$ cat src/rtl/pdm_array.sv
// pdm_array: multi-channel pulse-density modulator with double-buffered
// levels, per-channel enable/invert, a shared update prescaler and
// staggered accumulator start phases.
module pdm_array #(
    parameter int WIDTH    = 8,
    parameter int CHANNELS = 4,
    parameter int DIV      = 1,
    localparam int CW      = (CHANNELS > 1) ? $clog2(CHANNELS) : 1
) (
    input  logic                clk,
    input  logic                reset,
    input  logic                wr_en,
    input  logic [CW-1:0]       wr_chan,
    input  logic [WIDTH-1:0]    wr_data,
    input  logic [CHANNELS-1:0] en_mask,
    input  logic [CHANNELS-1:0] inv_mask,
    input  logic                commit,
    output logic                commit_pending,
    output logic [CHANNELS-1:0] pdm_out
);

    localparam int PW = (DIV > 1) ? $clog2(DIV) : 1;
    localparam logic [PW-1:0] P_LAST = PW'(DIV - 1);

    typedef enum logic {
        IDLE    = 1'b0,
        PENDING = 1'b1
    } state_t;

    // Start phase of channel c, spread evenly around the accumulator circle.
    function automatic logic [WIDTH-1:0] seed_of(input int c);
        int s;
        s = (c * (1 << WIDTH)) / CHANNELS;
        return s[WIDTH-1:0];
    endfunction

    logic [PW-1:0]       p_q, p_d;
    state_t              state_q, state_d;
    logic [WIDTH-1:0]    shadow_q [CHANNELS];
    logic [WIDTH-1:0]    shadow_d [CHANNELS];
    logic [WIDTH-1:0]    active_q [CHANNELS];
    logic [WIDTH-1:0]    active_d [CHANNELS];
    logic [WIDTH-1:0]    acc_q    [CHANNELS];
    logic [WIDTH-1:0]    acc_d    [CHANNELS];
    logic [CHANNELS-1:0] en_q, en_d;
    logic [CHANNELS-1:0] inv_q, inv_d;
    logic [CHANNELS-1:0] pdm_out_q, pdm_out_d;
    logic                tick;
    logic                transfer;

    assign tick           = (p_q == P_LAST);
    assign transfer       = (state_q == PENDING) && tick;
    assign commit_pending = (state_q == PENDING);
    assign pdm_out        = pdm_out_q;

    // Prescaler count and commit handshake; a commit seen while PENDING
    // or on the transfer edge itself is dropped.
    always_comb begin
        p_d     = tick ? '0 : p_q + PW'(1);
        state_d = state_q;
        case (state_q)
            IDLE:    if (commit) state_d = PENDING;
            PENDING: if (tick)   state_d = IDLE;
            default:             state_d = IDLE;
        endcase
    end

    // Shadow writes and the atomic shadow-to-active transfer; the transfer
    // copies pre-edge shadow values, so a same-cycle write waits for the
    // next commit.
    always_comb begin
        shadow_d = shadow_q;
        active_d = active_q;
        en_d     = en_q;
        inv_d    = inv_q;
        for (int c = 0; c < CHANNELS; c++) begin
            if (wr_en && (int'(wr_chan) == c)) shadow_d[c] = wr_data;
        end
        if (transfer) begin
            active_d = shadow_q;
            en_d     = en_mask;
            inv_d    = inv_mask;
        end
    end

    // Accumulate on ticks; the carry is the density bit. Disabled channels
    // park at their seed so re-enabling restarts the pattern from it.
    always_comb begin
        logic [WIDTH:0] sum;
        acc_d     = acc_q;
        pdm_out_d = pdm_out_q;
        sum       = '0;
        if (tick) begin
            for (int c = 0; c < CHANNELS; c++) begin
                sum = {1'b0, active_q[c]} + {1'b0, acc_q[c]};
                if (en_q[c]) begin
                    acc_d[c]     = sum[WIDTH-1:0];
                    pdm_out_d[c] = sum[WIDTH] ^ inv_q[c];
                end else begin
                    acc_d[c]     = seed_of(c);
                    pdm_out_d[c] = 1'b0;
                end
            end
        end
    end

    // All state registers, cleared asynchronously.
    always_ff @(posedge clk or posedge reset) begin
        if (reset) begin
            p_q       <= '0;
            state_q   <= IDLE;
            en_q      <= '0;
            inv_q     <= '0;
            pdm_out_q <= '0;
            for (int c = 0; c < CHANNELS; c++) begin
                shadow_q[c] <= '0;
                active_q[c] <= '0;
                acc_q[c]    <= seed_of(c);
            end
        end else begin
            p_q       <= p_d;
            state_q   <= state_d;
            en_q      <= en_d;
            inv_q     <= inv_d;
            pdm_out_q <= pdm_out_d;
            for (int c = 0; c < CHANNELS; c++) begin
                shadow_q[c] <= shadow_d[c];
                active_q[c] <= active_d[c];
                acc_q[c]    <= acc_d[c];
            end
        end
    end

endmodule
$ cat config.mk
export PLATFORM = ihp-sg13g2
export DESIGN_NAME = pdm_array
export DESIGN_NICKNAME = d
export VERILOG_FILES = /design/src/rtl/pdm_array.sv
export SDC_FILE = /design/constraint.sdc
export NUM_CORES = 1
export LEC_CHECK = 0
export BUFFER_PORTS_ARGS = -buffer_cell sg13g2_buf_4
export CORE_UTILIZATION = 50
export CTS_CLUSTER_DIAMETER = 100
export CTS_CLUSTER_SIZE = 4
export DETAILED_ROUTE_END_ITERATION = 7
export GPL_TIMING_DRIVEN = 0
export PLACE_DENSITY = 0.73
export SLEW_MARGIN = 40
export SYNTH_ARGS = -nofsm -noshare
export SYNTH_HDL_FRONTEND = slang
export SYNTH_SLANG_ARGS = --single-unit
export TNS_END_PERCENT = 30
$ cat constraint.sdc
create_clock -name clk -period 2.7 [get_ports clk]
set_input_delay 0.81 -clock clk [delete_from_list [all_inputs] [get_ports clk]]
set_output_delay 0.81 -clock clk [all_outputs]
set_load 0.1 [all_outputs]
==> results of run 1 <==
power groups by stage:
stage	Combinational, W	Clock (W)	Sequential (W)
final	0.00115	0.000820	0.00299
after global routing	0.00128	0.000895	0.00302
after CTS	0.00115	0.000839	0.00299
after floorplan	0.000866	0	0.00302
after global placement	0.00108	0	0.00300
after detailed placement	0.00114	0	0.00301
cells in the mapped netlist:
cell | n | area share
xnor2_1 | 37 | 0.058
xor2_1 | 14 | 0.022
a22oi_1 | 2 | 0.0023
and3_1 | 1 | 0.0014
or2_1 | 9 | 0.0088
nor3_1 | 9 | 0.0088
nand2b_1 | 3 | 0.0029
and4_1 | 1 | 0.0016
nor4_1 | 2 | 0.0023
nand4_1 | 1 | 0.0012
nand3b_1 | 1 | 0.0014
o21ai_1 | 23 | 0.022
a21oi_2 | 1 | 0.0016
and2_1 | 21 | 0.020
or3_2 | 1 | 0.0016
or3_1 | 2 | 0.0027
a21o_1 | 3 | 0.0041
mux2_1 | 65 | 0.13
inv_1 | 14 | 0.0082
a221oi_1 | 7 | 0.011
nand2_1 | 33 | 0.026
dfrbpq_1 | 109 | 0.57
nor2b_1 | 9 | 0.0088
buf_1 | 15 | 0.012
or4_1 | 2 | 0.0031
nand3_1 | 13 | 0.013
mux2_2 | 1 | 0.0021
a21oi_1 | 19 | 0.019
nor2_1 | 45 | 0.035
logic make-up after synthesis:
family | synth area share
AND/OR/NAND/NOR | 0.1384
flip-flops | 0.5736
multiplexers | 0.1288
AO/OA/AOI/OAI | 0.05982
XOR/XNOR | 0.07952
buffers and inverters | 0.01988
layer usage:
layer	GRT usage	wire (µm)	vias up
Metal5	0	0	-
Metal4	0.0007764	269	0
Metal3	0.1084	6217	53
Metal2	0.1719	7566	1540
Metal1	-	-	1807
through the flow:
stage,total power (W),instances,instance area [µm²]
global placement,0.004080,489,9689
global route,0.005196,536,10290
CTS,0.004980,536,10290
floorplan,0.003891,463,9312
detailed placement,0.004150,516,9885
finish,0.004955,536,10290
critical path, stage by stage:
cell   delay, ps
buf_4         60
inv_2         20
buf_1        130
buf_1        200
buf_1        240
buf_1        260
cells in the final DEF, fill, tap and decap left out, drive strengths merged, types with 3 or more instances in the layout:
| master | count |
|---|---|
| dfrbpq | 109 |
| buf | 85 |
| mux2 | 66 |
| nor2 | 45 |
| xnor2 | 37 |
| nand2 | 33 |
| o21ai | 23 |
| and2 | 21 |
| a21oi | 20 |
| inv | 17 |
| xor2 | 14 |
| nand3 | 13 |
| nor3 | 9 |
| or2 | 9 |
| nor2b | 9 |
| a221oi | 7 |
| nand2b | 3 |
| a21o | 3 |
| or3 | 3 |
state kept, by name, summed over array words and instances, names as in the netlist:
name,flops
inv_q,4
en_q,4
acc_q,32
shadow_q,32
commit_pending,1
active_q,32
pdm_out,4
worst max path at each step:
| stage | slack (ps) | depth (start not counted) | endpoint |
|---|---|---|---|
| after floorplan | 730 | 1 | acc_q[0] |
| after global placement | 290 | 2 | pdm_out[2] |
| after global routing | 1030 | 7 | pdm_out[1] |
| after detailed placement | 800 | 6 | active_q[19] |
| after CTS | 1150 | 6 | active_q[18] |
| final | 1140 | 6 | shadow_q[20] |
area by class of cell:
| cell class | instances | area share |
|---|---|---|
| Timing Repair Buffer | 53 | 0.05570 |
| Sequential cell | 109 | 0.5188 |
| Multi-Input combinational cell | 325 | 0.3677 |
| Buffer | 15 | 0.01058 |
| Inverter | 14 | 0.007580 |
| Clock inverter | 3 | 0.001586 |
| Clock buffer | 17 | 0.03808 |
==> flow_metrics.env, run 1 <==
export IMPL_nets=557
export IMPL_crit_fanout=8
export IMPL_pwr_share_clk=0.166
export IMPL_cp_data_required_time_ps=2860
export IMPL_cts_buffers=17
export IMPL_report_final_hold_viol_count=0
export IMPL_cts_setup_buffers=0
export IMPL_clk_pin_slew_worst_paths_ps=40
export IMPL_drv_slew=0
export IMPL_timing_fmax_mhz=641.0
export IMPL_ir_drop_v=0.01209
export IMPL_reg2reg_from="active_q[17]"
export IMPL_cp_arrival_ps=1720
export IMPL_switching_share=0.2338
export IMPL_final_util=0.5727
export IMPL_worstHoldPathType="register to register"
export IMPL_drive_above_1_share=0.08769
export IMPL_io_pin_count=27
export IMPL_fin_setup_tns_ps=0
export IMPL_antenna_found_initial=0
export IMPL_gp_congestion=0.5128
export IMPL_grt_pass1_wl_um=22790
export IMPL_routed_via_density=6.343
export IMPL_drv_fanout=1
export IMPL_ff2ff_setup_slack_ps=1200
export IMPL_wirelength_um=14050
export IMPL_synthCells=463
export IMPL_grt_usage=0.06861
export IMPL_setup_viol=0
export IMPL_synth_area_per_cell_um2=20.11
export IMPL_numPortBuffers=26
export IMPL_preCtsSetupSlack_ps=803.3
export IMPL_yosysSeqAreaShare=0.5736
export IMPL_grt_pass1_vias=3577
export IMPL_endpoint_kind="async pin"
export IMPL_cts_buffer_depth=2
export IMPL_synth_cell_types=29
export IMPL_r2r_cells=7
export IMPL_initial_core_util=0.5180
export IMPL_cp_startpoint="reset"
export IMPL_coreArea_um2=17970
export IMPL_dr_pass1_iters=4
export IMPL_antennaDiodeCount=0
export IMPL_vias=3400
export IMPL_hold_buffers=0
export IMPL_relSlewSlack=0.8804
export IMPL_die_h_um=171.5
export IMPL_worst_hold_path_endpoint="acc_q[13]"
export IMPL_multi_input_area_um2=3785
export IMPL_critical_path_class="input port to async pin"
export IMPL_p_sw_w=0.001159
export IMPL_reg2reg_to="pdm_out[1]"
export IMPL_cts_resized=0
export IMPL_finClkSkew_ps=2.545
export IMPL_p_int_w=0.003796
export IMPL_pwr_share_comb=0.232
export IMPL_critPathLaunchType="input port"
export IMPL_syn_area_um2=9310
export IMPL_rows=35
export IMPL_n_fill_cell=920
export IMPL_finalCritPeriodShare=0.5778
export IMPL_grt_ovfl_total=0
export IMPL_rsz0062_at_grt="false"
export IMPL_tightest_slew_ps=299.9
export IMPL_hp_start="en_q[2]"
export IMPL_max_cap_violations=0
export IMPL_violations="fanout limit"
export IMPL_root_buffer="buf_4"
export IMPL_cts_tree="done"
export IMPL_register_area_um2=5340
export IMPL_detail_route_antenna_nets=0
export IMPL_holdPathStages=1
export IMPL_ys_warn_count=1
export IMPL_die_area_um2=29400
export IMPL_status="finished with violations"
export IMPL_grt_max_degree=17
export IMPL_period_needed_ps=1560
export IMPL_ys_seq_elements=109
export IMPL_chipWidth_um=171.5
export IMPL_tap_cells=0
export IMPL_leakage_nw=545.2
export IMPL_ctsHtreeMaxLevel=4
export IMPL_dpl_hpwl_um=10500
export IMPL_timing_final_ws_setup_ps=1140
export IMPL_clock_sinks=109
export IMPL_wl_per_cell_um=26.22
export IMPL_pwr_share_seq=0.603
export IMPL_syn_to_final_growth_pct=10.56
export IMPL_syn_nets=485
export IMPL_initialDrtViolationCount=164
export IMPL_clock_latency_ps=340
export IMPL_hold_ws_ps=284.2
export IMPL_powerDensity_nw_per_um2=481.4
export IMPL_drc=0
Power figures use the tool's default switching activity.
==> run 2, diff against run 1 <==
--- a/config.mk
+++ b/config.mk
@@ -11,7 +11,7 @@
 export CTS_CLUSTER_SIZE = 4
 export DETAILED_ROUTE_END_ITERATION = 7
 export GPL_TIMING_DRIVEN = 0
-export PLACE_DENSITY = 0.73
+export PLACE_DENSITY = 0.7
 export SLEW_MARGIN = 40
 export SYNTH_ARGS = -nofsm -noshare
 export SYNTH_HDL_FRONTEND = slang
==> constraint.sdc (replaced) <==
create_clock -name clk -period 1.64 [get_ports clk]
set_input_delay 0.492 -clock clk [delete_from_list [all_inputs] [get_ports clk]]
set_output_delay 0.492 -clock clk [all_outputs]
set_load 0.1 [all_outputs]
==> run 2 against run 1 <==
Against the previous run:
- the flow still finishes with violations (fanout limit)
- clock power rose by 63%
- flip-flop and latch count did not move
- final cell count rose by 0.37%
- clock skew barely moved
- wire length fell by 2.9%
- hold slack improved by 3.0 ps
- design area rose by 0.19%
- critical endpoint is now pdm_out[1]
- highest routed layer unchanged
==> flow_metrics.env, run 2 (synthesis results as in run 1) <==
export IMPL_status="finished with violations"
export IMPL_violations="fanout limit"
export IMPL_final_common_cell="dfrbpq_1"
export IMPL_vias=3403
export IMPL_nets=559
export IMPL_antennaDiodeCount=0
export IMPL_tightest_slew_ps=325.1
export IMPL_die_h_um=171.5
export IMPL_register_area_um2=5340
export IMPL_hold_ws_ps=287.2
export IMPL_dr_pass1_iters=4
export IMPL_finalCritPeriodShare=0.9155
export IMPL_syn_to_final_growth_pct=10.78
export IMPL_coreArea_um2=17970
export IMPL_leakage_nw=543.7
export IMPL_setup_viol=0
export IMPL_initial_core_util=0.5180
export IMPL_hold_buffers=0
export IMPL_highest_layer="Metal4"
export IMPL_grt_max_degree=17
export IMPL_cp_arrival_ps=1720
export IMPL_finClkSkew_ps=2.293
export IMPL_clock_sinks=109
export IMPL_n_fill_cell=917
export IMPL_grt_usage=0.06724
export IMPL_drv_fanout=1
export IMPL_powerDensity_nw_per_um2=789.6
export IMPL_cts_buffer_depth=2
export IMPL_critical_path_class="register to register"
export IMPL_report_final_hold_viol_count=0
export IMPL_multi_input_area_um2=3785
export IMPL_max_cap_violations=0
export IMPL_die_area_um2=29400
export IMPL_rows=35
export IMPL_root_buffer="buf_4"
export IMPL_cts_buffers=17
export IMPL_ir_drop_v=0.008769
export IMPL_crit_path_cell_trace="a22oi_1 -> o21ai_1 -> nand3_1 -> a221oi_1 -> buf_2 -> a221oi_1 -> or3_1 -> a21oi_2"
export IMPL_dr_wl_metal3_um=6287
export IMPL_cp_startpoint="active_q[17]"
export IMPL_drive_above_1_share=0.08922
export IMPL_reg2reg_from="active_q[17]"
export IMPL_wl_per_cell_um=25.37
export IMPL_chipWidth_um=171.5
export IMPL_cpMostUsedCell="a221oi_1"
export IMPL_numPortBuffers=26
export IMPL_cp_data_required_time_ps=1860
export IMPL_clock_latency_ps=340
export IMPL_hp_start="en_q[2]"
export IMPL_final_util=0.5739
export IMPL_clk_pin_slew_worst_paths_ps=40
export IMPL_wirelength_um=13650
export IMPL_gp_congestion=0.4988
export IMPL_stdcell_area_um2=10310
export IMPL_timing_fmax_mhz=666.0
export IMPL_fin_setup_tns_ps=0
export IMPL_period_needed_ps=1501
export IMPL_cp_slowest_cell="o21ai_1"
export IMPL_detail_route_antenna_nets=0
export IMPL_dpl_hpwl_um=10270
export IMPL_tap_cells=0
export IMPL_ctsHtreeMaxLevel=4
export IMPL_initialDrtViolationCount=131
export IMPL_post_dp_cell_area_um2=9888
export IMPL_routed_via_density=6.325
export IMPL_grt_ovfl_total=0
export IMPL_metal2Wirelength_um=7132
export IMPL_relSlewSlack=0.8703
export IMPL_grt_pass1_vias=3610
export IMPL_timing_final_ws_setup_ps=138.6
export IMPL_metal4WireLength_um=231
export IMPL_slowest_delay_ps=230
export IMPL_preCtsSetupSlack_ps=108.6
export IMPL_mostFrequentLayoutCells="dfrbpq_1 (109), mux2_1 (65), nor2_1 (45), buf_1 (43), xnor2_1 (37)"
export IMPL_drv_slew=0
export IMPL_antenna_found_initial=0
export IMPL_drc=0
export IMPL_worstHoldPathType="register to register"
export IMPL_endpoint_kind="register"
export IMPL_grt_pass1_wl_um=22610
export IMPL_io_pin_count=27
export IMPL_biggestRegsByFlops="acc_q (32), active_q (32), shadow_q (32)"
export IMPL_cts_tree="done"
export IMPL_crit_fanout=4
export IMPL_critPathLaunchType="register"
## run 2: cell count changes in the layout (fill, tap and decap cells not counted)
| cell | change |
|---|---|
| buf_1 | +1 |
| buf_2 | +1 |
| inv_2 | -1 |
| inv_4 | +1 |
## run 2: report_power, final
part	switching, W	internal, W	total (W)
Clock	0.000603	0.000742	0.00134
Sequential	0.000360	0.00456	0.00492
Combinational	0.000926	0.000957	0.00188
## run 2: routing by layer
metal,vias to the layer above,GRT usage
Metal1,1815,-
Metal2,1540,0.1624
Metal3,48,0.1111
Metal4,0,0.0004658
Metal5,-,0
## run 2: repair_timing
item,in CTS,in global routing
gates resized for setup,0,0
endpoints found under the setup margin,0,1
setup buffers,0,2
## run 2: area by class of cell
class / instances / area share
multi-input cells: 325 / 0.3670
clock buffers: 17 / 0.03800
flip-flops and latches: 109 / 0.5178
inverters: 14 / 0.007917
plain buffers: 15 / 0.01056
repair buffers: 55 / 0.05718
clock inverters: 3 / 0.001583
## run 2: path summary, 6_finish.rpt
kind                                 to  slack, ps  depth (start not counted)
max in group asynchronous  shadow_q[14]        580                          5
min reg2reg                   acc_q[13]        290                          1
min in group asynchronous  shadow_q[28]        710                          4
max reg2reg                  pdm_out[1]        140                          8
max                          pdm_out[1]        140                          8
min                           acc_q[13]        290                          1
## run 2: worst max-delay path: cells and delay by family, from the launching register on
kind            cells  cell delay (ps)
simple gates        2              340
compound gates      5              710
flops               1              220
buf+inv             1              130
## run 2: stage by stage
stage          total power (W)  std cells
2_1_floorplan         0.006400        463
3_3_place_gp          0.006711        489
3_5_place_dp          0.006823        516
4_1_cts               0.008182        536
5_1_grt               0.008545        538
6_report              0.008143        538
